**config.mk**
```make
export PLATFORM = asap7
export DESIGN_NAME = dma_csr_ctrl
export DESIGN_NICKNAME = d
export VERILOG_FILES = /design/src/rtl/dma_csr_ctrl.sv
export SDC_FILE = /design/constraint.sdc
export NUM_CORES = 1
export LEC_CHECK = 0
export ABC_CLOCK_PERIOD_IN_PS = 1420
export BUFFER_PORTS_ARGS = -buffer_cell BUFx4_ASAP7_75t_R
export CAP_MARGIN = 15
export CORE_ASPECT_RATIO = 0.6
export CORE_UTILIZATION = 40
export CORNER = WC
export DETAILED_ROUTE_END_ITERATION = 8
export GPL_TIMING_DRIVEN = 0
export PLACE_DENSITY_LB_ADDON = 0.1
export SETUP_SLACK_MARGIN = 40.0
export SYNTH_ARGS = -nofsm -noshare
export SYNTH_HDL_FRONTEND = slang
export SYNTH_SLANG_ARGS = --single-unit
```
**constraint.sdc**
```tcl
# times in ps, capacitances in fF
create_clock -name aclk -period 1420 [get_ports aclk]
set_input_delay 284 -clock aclk [delete_from_list [all_inputs] [get_ports aclk]]
set_output_delay 284 -clock aclk [all_outputs]
set_load 5 [all_outputs]
```
**src/rtl/dma_csr_ctrl.sv**
```systemverilog
// -----------------------------------------------------------------------------
// dma_csr_ctrl
//
// AXI4-Lite (64-bit data) slave register file. It is the host-facing control
// front end of the DMA engine. CPU writes become a start/direction/address/length
// command for the engine. Engine completion status and the final byte count are
// captured into host-readable registers, and a completion interrupt pulse is
// raised when it is enabled.
//
// Register map (offset = addr[5:3] * 8):
//   0x00 CTRL     bit0 START (write-1-sets, reads pending), bit1 DIR, bit2 IRQ_EN
//   0x08 SRC      RW, VADDR_BITS wide
//   0x10 DST      RW, VADDR_BITS wide
//   0x18 LEN      RW, LEN_BITS wide
//   0x20 STATUS   RO, bit0 DONE, bit1 BUSY
//   0x28 TX_LEN   RO, last captured engine byte count
//   0x30 DONE_CNT RO, 32-bit wrapping completion counter
//   0x38          unmapped, reads 0
//
// Ports:
//   aclk, aresetn               clock, asynchronous active-low reset
//   s_axil_aw*/w*/b*            AXI-Lite write address/data/response channels
//   s_axil_ar*/r*               AXI-Lite read address/data channels
//   dma_start                   command pending to the engine
//   dma_direction               1 = device-to-host
//   dma_src_addr, dma_dst_addr  transfer addresses
//   dma_len                     transfer length in bytes
//   dma_status(_valid)          engine status report (1 = completed)
//   clear_dma_start             engine has accepted the pending command
//   coyote_dma_tx_len(_valid)   final byte count from the engine
//   done_irq                    one-cycle completion pulse (when IRQ_EN)
// -----------------------------------------------------------------------------
module dma_csr_ctrl #(
  parameter int VADDR_BITS     = 48,
  parameter int LEN_BITS       = 28,
  parameter int AXIL_ADDR_BITS = 16
) (
  input  logic                      aclk,
  input  logic                      aresetn,

  input  logic [AXIL_ADDR_BITS-1:0] s_axil_awaddr,
  input  logic                      s_axil_awvalid,
  output logic                      s_axil_awready,
  input  logic [63:0]               s_axil_wdata,
  input  logic [7:0]                s_axil_wstrb,
  input  logic                      s_axil_wvalid,
  output logic                      s_axil_wready,
  output logic [1:0]                s_axil_bresp,
  output logic                      s_axil_bvalid,
  input  logic                      s_axil_bready,

  input  logic [AXIL_ADDR_BITS-1:0] s_axil_araddr,
  input  logic                      s_axil_arvalid,
  output logic                      s_axil_arready,
  output logic [63:0]               s_axil_rdata,
  output logic [1:0]                s_axil_rresp,
  output logic                      s_axil_rvalid,
  input  logic                      s_axil_rready,

  output logic                      dma_start,
  output logic                      dma_direction,
  output logic [VADDR_BITS-1:0]     dma_src_addr,
  output logic [VADDR_BITS-1:0]     dma_dst_addr,
  output logic [LEN_BITS-1:0]       dma_len,
  input  logic                      dma_status,
  input  logic                      dma_status_valid,
  input  logic                      clear_dma_start,
  input  logic                      coyote_dma_tx_len_valid,
  input  logic [LEN_BITS-1:0]       coyote_dma_tx_len,
  output logic                      done_irq
);

  typedef enum logic [2:0] {
    REG_CTRL     = 3'd0,
    REG_SRC      = 3'd1,
    REG_DST      = 3'd2,
    REG_LEN      = 3'd3,
    REG_STATUS   = 3'd4,
    REG_TX_LEN   = 3'd5,
    REG_DONE_CNT = 3'd6,
    REG_UNMAPPED = 3'd7
  } reg_idx_e;

  localparam logic [1:0] RESP_OKAY   = 2'b00;
  localparam logic [1:0] RESP_SLVERR = 2'b10;

  // Byte-lane merge of a write into a zero-extended register image.
  function automatic logic [63:0] f_merge(input logic [63:0] old_val,
                                          input logic [63:0] new_val,
                                          input logic [7:0]  strb);
    logic [63:0] v;
    v = old_val;
    for (int i = 0; i < 8; i++) begin
      if (strb[i]) v[i*8 +: 8] = new_val[i*8 +: 8];
    end
    return v;
  endfunction

  // ---------------------------------------------------------------------------
  // State
  // ---------------------------------------------------------------------------
  logic                  r_awready, r_wready, r_bvalid;
  logic [1:0]            r_bresp;
  logic                  r_arready, r_rvalid;
  logic [63:0]           r_rdata;

  logic                  r_dma_start;
  logic                  r_dir;
  logic                  r_irq_en;
  logic                  r_busy;
  logic                  r_done;
  logic [VADDR_BITS-1:0] r_src;
  logic [VADDR_BITS-1:0] r_dst;
  logic [LEN_BITS-1:0]   r_len;
  logic [LEN_BITS-1:0]   r_tx_len;
  logic [31:0]           r_done_cnt;
  logic                  r_done_irq;

  // ---------------------------------------------------------------------------
  // Write path decode
  // ---------------------------------------------------------------------------
  reg_idx_e    w_wr_idx;
  logic        w_wr_take;     // both halves present, response slot free
  logic        w_wr_hs;       // address+data accepted this cycle
  logic        w_wr_rw;       // target is a host-writable register
  logic        w_wr_reject;   // writable target, but a transfer is in flight
  logic        w_wr_apply;
  logic        w_start;
  logic        w_completion;
  logic [63:0] w_src_merged, w_dst_merged, w_len_merged;

  assign w_wr_idx    = reg_idx_e'(s_axil_awaddr[5:3]);
  // The !r_awready term keeps the ready a single-cycle pulse even though the
  // master legitimately holds valid high through the handshake cycle.
  assign w_wr_take   = s_axil_awvalid & s_axil_wvalid & ~r_bvalid & ~r_awready;
  assign w_wr_hs     = r_awready & s_axil_awvalid & s_axil_wvalid;
  assign w_wr_rw     = (w_wr_idx == REG_CTRL) || (w_wr_idx == REG_SRC) ||
                       (w_wr_idx == REG_DST)  || (w_wr_idx == REG_LEN);
  // BUSY is sampled at the handshake, so a completion landing in the same
  // cycle does not rescue the write.
  assign w_wr_reject = w_wr_hs & w_wr_rw & r_busy;
  assign w_wr_apply  = w_wr_hs & w_wr_rw & ~r_busy;
  assign w_start     = w_wr_apply & (w_wr_idx == REG_CTRL) &
                       s_axil_wstrb[0] & s_axil_wdata[0];
  assign w_completion = dma_status_valid & dma_status;

  assign w_src_merged = f_merge(64'(r_src), s_axil_wdata, s_axil_wstrb);
  assign w_dst_merged = f_merge(64'(r_dst), s_axil_wdata, s_axil_wstrb);
  assign w_len_merged = f_merge(64'(r_len), s_axil_wdata, s_axil_wstrb);

  // ---------------------------------------------------------------------------
  // Write channel handshake
  // ---------------------------------------------------------------------------
  always_ff @(posedge aclk or negedge aresetn) begin
    if (!aresetn) begin
      r_awready <= 1'b0;
      r_wready  <= 1'b0;
      r_bvalid  <= 1'b0;
      r_bresp   <= RESP_OKAY;
    end else begin
      // NOTE: sequential state uses non-blocking assignments so every flop
      // samples pre-edge values regardless of statement order.
      r_awready <= w_wr_take;
      r_wready  <= w_wr_take;
      if (w_wr_hs) begin
        r_bvalid <= 1'b1;
        r_bresp  <= w_wr_reject ? RESP_SLVERR : RESP_OKAY;
      end else if (s_axil_bready) begin
        r_bvalid <= 1'b0;
      end
    end
  end

  // ---------------------------------------------------------------------------
  // Read path
  // ---------------------------------------------------------------------------
  logic        w_rd_hs;
  logic [63:0] w_rd_data;

  assign w_rd_hs = r_arready & s_axil_arvalid;

  always_comb begin
    // NOTE: default assignment first so no path through the case leaves the
    // output unassigned (which would infer a latch).
    w_rd_data = '0;
    case (reg_idx_e'(s_axil_araddr[5:3]))
      REG_CTRL:     w_rd_data = {61'd0, r_irq_en, r_dir, r_dma_start};
      REG_SRC:      w_rd_data = 64'(r_src);
      REG_DST:      w_rd_data = 64'(r_dst);
      REG_LEN:      w_rd_data = 64'(r_len);
      REG_STATUS:   w_rd_data = {62'd0, r_busy, r_done};
      REG_TX_LEN:   w_rd_data = 64'(r_tx_len);
      REG_DONE_CNT: w_rd_data = {32'd0, r_done_cnt};
      default:      w_rd_data = '0;
    endcase
  end

  always_ff @(posedge aclk or negedge aresetn) begin
    if (!aresetn) begin
      r_arready <= 1'b0;
      r_rvalid  <= 1'b0;
      r_rdata   <= '0;
    end else begin
      r_arready <= s_axil_arvalid & ~r_rvalid & ~r_arready;
      if (w_rd_hs) begin
        r_rvalid <= 1'b1;
        r_rdata  <= w_rd_data;
      end else if (s_axil_rready) begin
        r_rvalid <= 1'b0;
      end
    end
  end

  // ---------------------------------------------------------------------------
  // Register file, command and completion tracking
  // ---------------------------------------------------------------------------
  always_ff @(posedge aclk or negedge aresetn) begin
    if (!aresetn) begin
      r_dma_start <= 1'b0;
      r_dir       <= 1'b0;
      r_irq_en    <= 1'b0;
      r_busy      <= 1'b0;
      r_done      <= 1'b0;
      r_src       <= '0;
      r_dst       <= '0;
      r_len       <= '0;
      r_tx_len    <= '0;
      r_done_cnt  <= '0;
      r_done_irq  <= 1'b0;
    end else begin
      r_done_irq <= w_completion & r_irq_en;

      if (clear_dma_start) r_dma_start <= 1'b0;

      // Completion first: an accepted START in the same cycle (only possible
      // when idle) then overrides BUSY/DONE below.
      if (w_completion) begin
        r_busy     <= 1'b0;
        r_done     <= 1'b1;
        r_done_cnt <= r_done_cnt + 32'd1;
      end

      if (w_wr_apply) begin
        case (w_wr_idx)
          REG_CTRL: begin
            if (s_axil_wstrb[0]) begin
              r_dir    <= s_axil_wdata[1];
              r_irq_en <= s_axil_wdata[2];
            end
          end
          REG_SRC: r_src <= w_src_merged[VADDR_BITS-1:0];
          REG_DST: r_dst <= w_dst_merged[VADDR_BITS-1:0];
          REG_LEN: r_len <= w_len_merged[LEN_BITS-1:0];
          default: ;
        endcase
      end

      if (w_start) begin
        r_dma_start <= 1'b1;
        r_busy      <= 1'b1;
        r_done      <= 1'b0;
      end

      if (coyote_dma_tx_len_valid) r_tx_len <= coyote_dma_tx_len;
    end
  end

  // ---------------------------------------------------------------------------
  // Outputs (all registered)
  // ---------------------------------------------------------------------------
  assign s_axil_awready = r_awready;
  assign s_axil_wready  = r_wready;
  assign s_axil_bresp   = r_bresp;
  assign s_axil_bvalid  = r_bvalid;
  assign s_axil_arready = r_arready;
  assign s_axil_rdata   = r_rdata;
  assign s_axil_rresp   = RESP_OKAY;
  assign s_axil_rvalid  = r_rvalid;
  assign dma_start      = r_dma_start;
  assign dma_direction  = r_dir;
  assign dma_src_addr   = r_src;
  assign dma_dst_addr   = r_dst;
  assign dma_len        = r_len;
  assign done_irq       = r_done_irq;

  // Address bits outside [5:3] and merge bits above the register widths are
  // intentionally ignored.
  logic w_unused;
  assign w_unused = ^{s_axil_awaddr[AXIL_ADDR_BITS-1:6], s_axil_awaddr[2:0],
                      s_axil_araddr[AXIL_ADDR_BITS-1:6], s_axil_araddr[2:0],
                      w_src_merged[63:VADDR_BITS], w_dst_merged[63:VADDR_BITS],
                      w_len_merged[63:LEN_BITS]};

endmodule

```
==> out/summary.txt, run 1 <==
status - complete, no violations
CP Max Fanout - 10
Placed Cells - 1951
static leakage - 2542 nW
most frequent cell after synthesis - INVx1
clock root cell - BUFx8
Post-Syn Instances - 1259
clk slew on worst S/H paths - 24 ps
final worst slack - 700.2 ps
final slew viol count - 0
CP Capture Type - output pin
Finished Core Util - 51.65%
routed wire length - 5882 µm
cts repair resizes - 0
relative slew slack - 34.93%
Num CTS Buffers - 15
share of the synthesized area in the top cell type - 50.15%
area leader, netlist - DFFASRHQNx1
Post-synth ARST share - 100.0%
P per Cell Area - 1820 nW/µm²
RSZ-0062 raised after global routing - false
via/cell ratio - 7.749
GRT Residual Overflow - 0
FP Rows - 61
hold path start - s_axil_bresp[1]
most instantiated cells after synthesis - INVx1 (262), DFFASRHQNx1 (243), AO21x1 (135)
synth unique cells - 34
initial core utilization - 40.42%
worst-skew pair later-pin latency - 119 ps
max_cap viols - 0
Synthesis Warnings - 1
Core ar. - 454.5 µm²
Final min period - 719.8 ps
global-route wire length before repair - 8281 µm
Setup-failing EPs final - 0
H-tree levels - 1
flops & latches, synth - 243
worst endpoint data arrival time - 436 ps
routability cong. - 0.6262
Layout Cells excl Fill - 1976
crit path from - s_axil_arready
Mapped Avg Cell Area - 0.1459 µm²
ranking of synthesized cells by area - DFFASRHQNx1 (50%), AO21x1 (6.4%), INVx1 (6.2%)
Die ar. - 551.7 µm²
f_max - 1389 MHz
clock skew - 10.32 ps
Max Root-Sink Buffers - 3
share of cells above drive strength 1 - 30.17%
sequential area share after synthesis - 50.15%
Final Cell Area - 234.7 µm²
mapped cell area - 183.7 µm²
Final Hold Vio Count - 0
synth-to-layout area growth - 27.79%
Worst Path Required - 1136 ps
DRT iter0 DRCs - 515
Worst Path Class, Setup - reg2out
WL/cell - 2.977 µm
die width - 29.66 µm
Layout Nets - 1958
TNS Setup - 0 ps
Post-CTS Setup Inserts - 0
Final ANT Viol Nets - 0
vias in the first global route - 13195
number of remaining DRC errors - 0
Layout fillers - 2477
diodes inserted - 0
Post-Place Cell Area - 228.8 µm²
reg-to-reg startpoint - r_done_cnt[9]
CTS tree - built
Critical Path Start Type - flip-flop
fin crit share - 50.69%
Worst VDD drop - 0.9211 mV
PortBufs - 277
die height - 18.60 µm
Top FF cell, synth - DFFASRHQNx1
GRT Util Overall - 12.37%
dpl hpwl - 4542 µm
worst min path class - reg2reg
Vias - 15312
# clock sinks - 243
cts hold-fix bufs - 0
largest net degree at the start of global routing - 90
First-pass DRT Iterations - 4
Ports - 343
dpl ws - 717.4 ps
actual slew at the worst max-slew pin - 208.2 ps
[critical path, cell delays in order, from the launching register on]
cell	delay, ps
DFFASRHQNx1	94
INVx1	86
BUFx2	81
BUFx4	57
[power by group]
group          internal (mW)  switching, mW
clock                 0.0672         0.0551
combinational         0.0618         0.0768
sequential             0.152         0.0122
[routing by layer]
metal  share of wire (%)  routed length, µm  vias up  GRT usage, %
M6                 0.034                  2        0             0
M4                    12                735      301         3.863
M3                    44               2610     1313         23.11
M2                    37               2199     8548         30.62
M5                   5.7                333        4         3.535
M1                     -                  -     5146             -
M7                     0                  0        -             0
[flip-flops by register name, summed over array words and instances (netlist names), 28 cells and up]
register and count:
dma_len 28, r_done_cnt 32, r_tx_len 28, dma_src_addr 48, dma_dst_addr 48, s_axil_rdata 48
[area by class of cell]
class	count	area [µm²]	share of cell area (%)
Tie cell	262	11.46	4.882
Tap cell	153	4.461	1.901
Timing Repair Buffer	279	29.28	12.47
Sequential cell	243	92.12	39.24
Buffer	111	8.340	3.553
Clock buffer	25	5.934	2.528
Inverter	262	11.46	4.882
Multi-Input combinational cell	641	71.68	30.54
[final timing paths]
path / end / slack, ps / depth (start not counted)
min: s_axil_bresp[1] / 82 / 1
max reg2reg: r_done_cnt[31] / 913 / 6
max in group asynchronous: s_axil_rdata[6] / 1071 / 2
min reg2reg: s_axil_bresp[1] / 82 / 1
min in group asynchronous: s_axil_rdata[33] / 173 / 1
max: s_axil_arready / 700 / 3
[cell usage in the layout, fill, tap and decap left out, types with 3 or more instances in the layout]
| cell | count |
|---|---|
| AND3x1 | 10 |
| OR3x1 | 34 |
| AND4x1 | 112 |
| AO221x1 | 39 |
| AO31x2 | 5 |
| AO21x1 | 135 |
| INVx1 | 262 |
| NAND2x1 | 9 |
| AO222x2 | 8 |
| OR4x1 | 23 |
| AND2x2 | 20 |
| BUFx8 | 6 |
| OR5x1 | 20 |
| BUFx16f | 12 |
| BUFx4 | 276 |
| OR2x2 | 3 |
| OA31x2 | 25 |
| AOI21x1 | 42 |
| DFFASRHQNx1 | 243 |
| NOR2x1 | 40 |
| XOR2x2 | 15 |
| OAI22x1 | 23 |
| BUFx2 | 109 |
| BUFx10 | 4 |
| TIEHIx1 | 243 |
| OA21x2 | 43 |
| TIELOx1 | 19 |
| XNOR2x2 | 13 |
| AO22x1 | 3 |
| AO32x1 | 4 |
| BUFx6f | 3 |
| OAI21x1 | 7 |
[stage by stage]
step	hold slack [ps]	power (mW)
6_report	81.79	0.4272
5_1_grt	82.88	0.4400
3_3_place_gp	82.78	0.3063
2_1_floorplan	78.91	0.2576
4_1_cts	82.49	0.4284
3_5_place_dp	82.45	0.3070
[cell families after synthesis]
kind of cell,count (synthesis),share of synthesized area (%)
buffers and inverters,373,10.78
other,2,0.04763
AO/OA/AOI/OAI,339,22.06
flip-flops,243,50.15
AND/OR/NAND/NOR,273,14.42
XOR/XNOR,29,2.540
No activity file was read; power rests on OpenSTA's default activity.
==> run 2, diff against run 1 <==
ABC_AREA = 1   (was unset)
ABC_CLOCK_PERIOD_IN_PS = 620   (was 1420)
clock period = 620 ps   (was 1420 ps; I/O delays follow)
==> out/summary.txt, run 2 <==
Final Hold Vio Count - 0
Final ANT Viol Nets - 0
die width - 29.79 µm
Final min period - 477.3 ps
actual slew at the worst max-slew pin - 284.7 ps
max incr delay on CP - 111 ps
Post-Syn Instances - 1266
initial core utilization - 40.55%
Post-CTS Setup Inserts - 0
WL/cell - 2.557 µm
synth-to-layout area growth - 27.50%
CTS tree - built
share of cells above drive strength 1 - 26.54%
Synthesis Warnings - 1
Post-synth ARST share - 100.0%
CP max-delay cell - DFFASRHQNx1
flops & latches, synth - 243
clock root cell - BUFx8
Core ar. - 457.1 µm²
f_max - 2095 MHz
most frequent cell after synthesis - DFFASRHQNx1
most frequent cells in the layout - BUFx4 (276), DFFASRHQNx1 (243), TIEHIx1 (243), INVx1 (222), NAND2x1 (188)
Vias - 13915
global-route wire length before repair - 7415 µm
dpl hpwl - 3971 µm
FP Rows - 61
diodes inserted - 0
clk slew on worst S/H paths - 24 ps
First-pass DRT Iterations - 5
crit-path cells - INVx4, AND3x4, AND3x2, BUFx12f, NAND2x2, NOR2x2, BUFx6f, NAND2x1, OAI21x1
Critical Path Start Type - flip-flop
Placed Cells - 1958
GRT Residual Overflow - 0
Mapped Avg Cell Area - 0.1464 µm²
Ports - 343
worst-skew pair later-pin latency - 124 ps
Max Root-Sink Buffers - 3
CP delay by family, top - simple AND/OR/NAND/NOR gates
Multi-input gate area - 76.03 µm²
compound-cell area share of the yosys netlist - 18.43%
CP Capture Type - flip-flop
routed wire length - 5073 µm
die height - 18.68 µm
main combinational cell family by area after synthesis - simple AND/OR/NAND/NOR gates
fraction of the mapped netlist area in simple logic gates - 20.69%
Num CTS Buffers - 15
PortBufs - 277
relative slew slack - 11.02%
via/cell ratio - 7.014
Layout Nets - 1966
Top FF cell, synth - DFFASRHQNx1
crit path buf inv count - 3
clock skew - 14.50 ps
worst endpoint data arrival time - 560 ps
Worst Path Class, Setup - reg2reg
routability cong. - 0.5913
Die ar. - 556.3 µm²
ranking of synthesized cells by area - DFFASRHQNx1 (50%), NAND2x1 (8.9%), OAI21x1 (8.2%)
max_cap viols - 0
DRT iter0 DRCs - 227
sequential area share after synthesis - 49.69%
largest net degree at the start of global routing - 100
status - complete, no violations
TNS Setup - 0 ps
fin crit share - 76.99%
synth unique cells - 35
Adder-Cell Fraction of Synth Area - 0%
Layout fillers - 2521
CP Max Fanout - 10
Worst VDD drop - 2.377 mV
# clock sinks - 243
RSZ-0062 raised after global routing - false
Worst Path Required - 702 ps
XOR/XNOR Fraction of Synth Area - 1.903%
mapped cell area - 185.4 µm²
vias in the first global route - 12496
share of the synthesized area in the top cell type - 49.69%
Layout Cells excl Fill - 1984
final slew viol count - 0
FF/Latch Area - 92.12 µm²
area leader, netlist - DFFASRHQNx1
Setup-failing EPs final - 0
most instantiated cells after synthesis - DFFASRHQNx1 (243), INVx1 (222), NAND2x1 (188)
H-tree levels - 1
static leakage - 2537 nW
most common cell after layout, fill and taps aside - BUFx4
number of remaining DRC errors - 0
GRT Util Overall - 10.80%
P per Cell Area - 4135 nW/µm²
worst min path class - in2reg
## run 2: cell types whose count changed after synthesis, moves of 30 or more
cell,before,now
AO221x1,39,0
OR3x1,34,4
NOR2x1,40,77
OAI21x1,7,131
AO21x1,135,49
INVx1,262,222
BUFx2,106,57
AND3x1,10,41
AND4x1,112,13
NAND2x1,9,188
AOI22x1,2,56
AOI21x1,42,8
## run 2: metal layers
metal | track usage, % | routed length (µm) | vias to the layer above
M5 | 2.632 | 240 | 0
M4 | 2.768 | 458 | 270
M6 | 0 | 0 | 0
M7 | 0 | 0 | -
M3 | 20.62 | 2311 | 932
M2 | 27.19 | 2062 | 7844
M1 | - | - | 4869
## run 2: layout make-up
cell class / instances / share of cell area [%]
plain buffers: 78 / 3.078
clock buffers: 18 / 2.073
multi-input cells: 719 / 32.17
repair buffers: 280 / 12.42
well taps: 153 / 1.888
tie cells: 262 / 4.849
flip-flops and latches: 243 / 38.97
clock inverters: 7 / 0.3825
inverters: 224 / 4.170
## run 2: worst register-to-register path, stage delays in order, from the launching register on
cell         delay (ps)
DFFASRHQNx1         111
INVx4                21
AND3x4               44
AND3x2               49
BUFx12f              35
NAND2x2              32
NOR2x2               48
BUFx6f               56
NAND2x1              26
OAI21x1              13
## run 2: worst paths after layout
path                                    endpoint  depth (start not counted)            start  slack, ps
worst min register to register       dma_len[13]                          1      dma_len[13]         81
min in group asynchronous       s_axil_rdata[37]                          2          aresetn         27
worst max register to register       dma_len[22]                          9    s_axil_wready        143
worst max-delay path                 dma_len[22]                          9    s_axil_wready        143
max in group asynchronous       dma_src_addr[17]                          4          aresetn        272
worst min-delay path                   dma_start                          2  clear_dma_start         20
## run 2: what timing repair did
action / 4_1_cts / 5_1_grt
gates resized for setup: 0 / 0
hold buffers: 0 / 1
hold endpoints to repair: 0 / 4
## run 2: report_power, final
group          internal, mW  total [mW]  switching [mW]  leakage (nW)
registers             0.377       0.417          0.0391           668
clock network         0.135       0.268           0.133           116
logic                 0.121       0.292           0.169          1750
total                 0.633       0.977           0.342          2540
## run 2: per-stage QoR
stage | cell area, µm² | power [mW] | utilization, % | worst slack, ps | hold WS [ps]
floorplan | 196.7 | 0.6030 | - | 182.0 | 78.85
global placement | 229.5 | 0.7152 | 50.20 | 42.16 | 81.14
detailed placement | 230.5 | 0.7165 | 50.42 | 61.35 | 82.20
CTS | 236.3 | 0.9826 | 51.69 | 144.8 | 2.715
global route | 236.4 | 1.006 | 51.70 | 126.7 | 13.49
finish | 236.4 | 0.9774 | 51.70 | 142.7 | 20.16
## run 2: cell families (layout without fill, tap and decap cells)
kind of cell	Yosys count	in the layout
flip-flops	243	243
AND/OR/NAND/NOR	402	402
AO/OA/AOI/OAI	295	295
buffers and inverters	302	607
XOR/XNOR	22	22
other	2	262
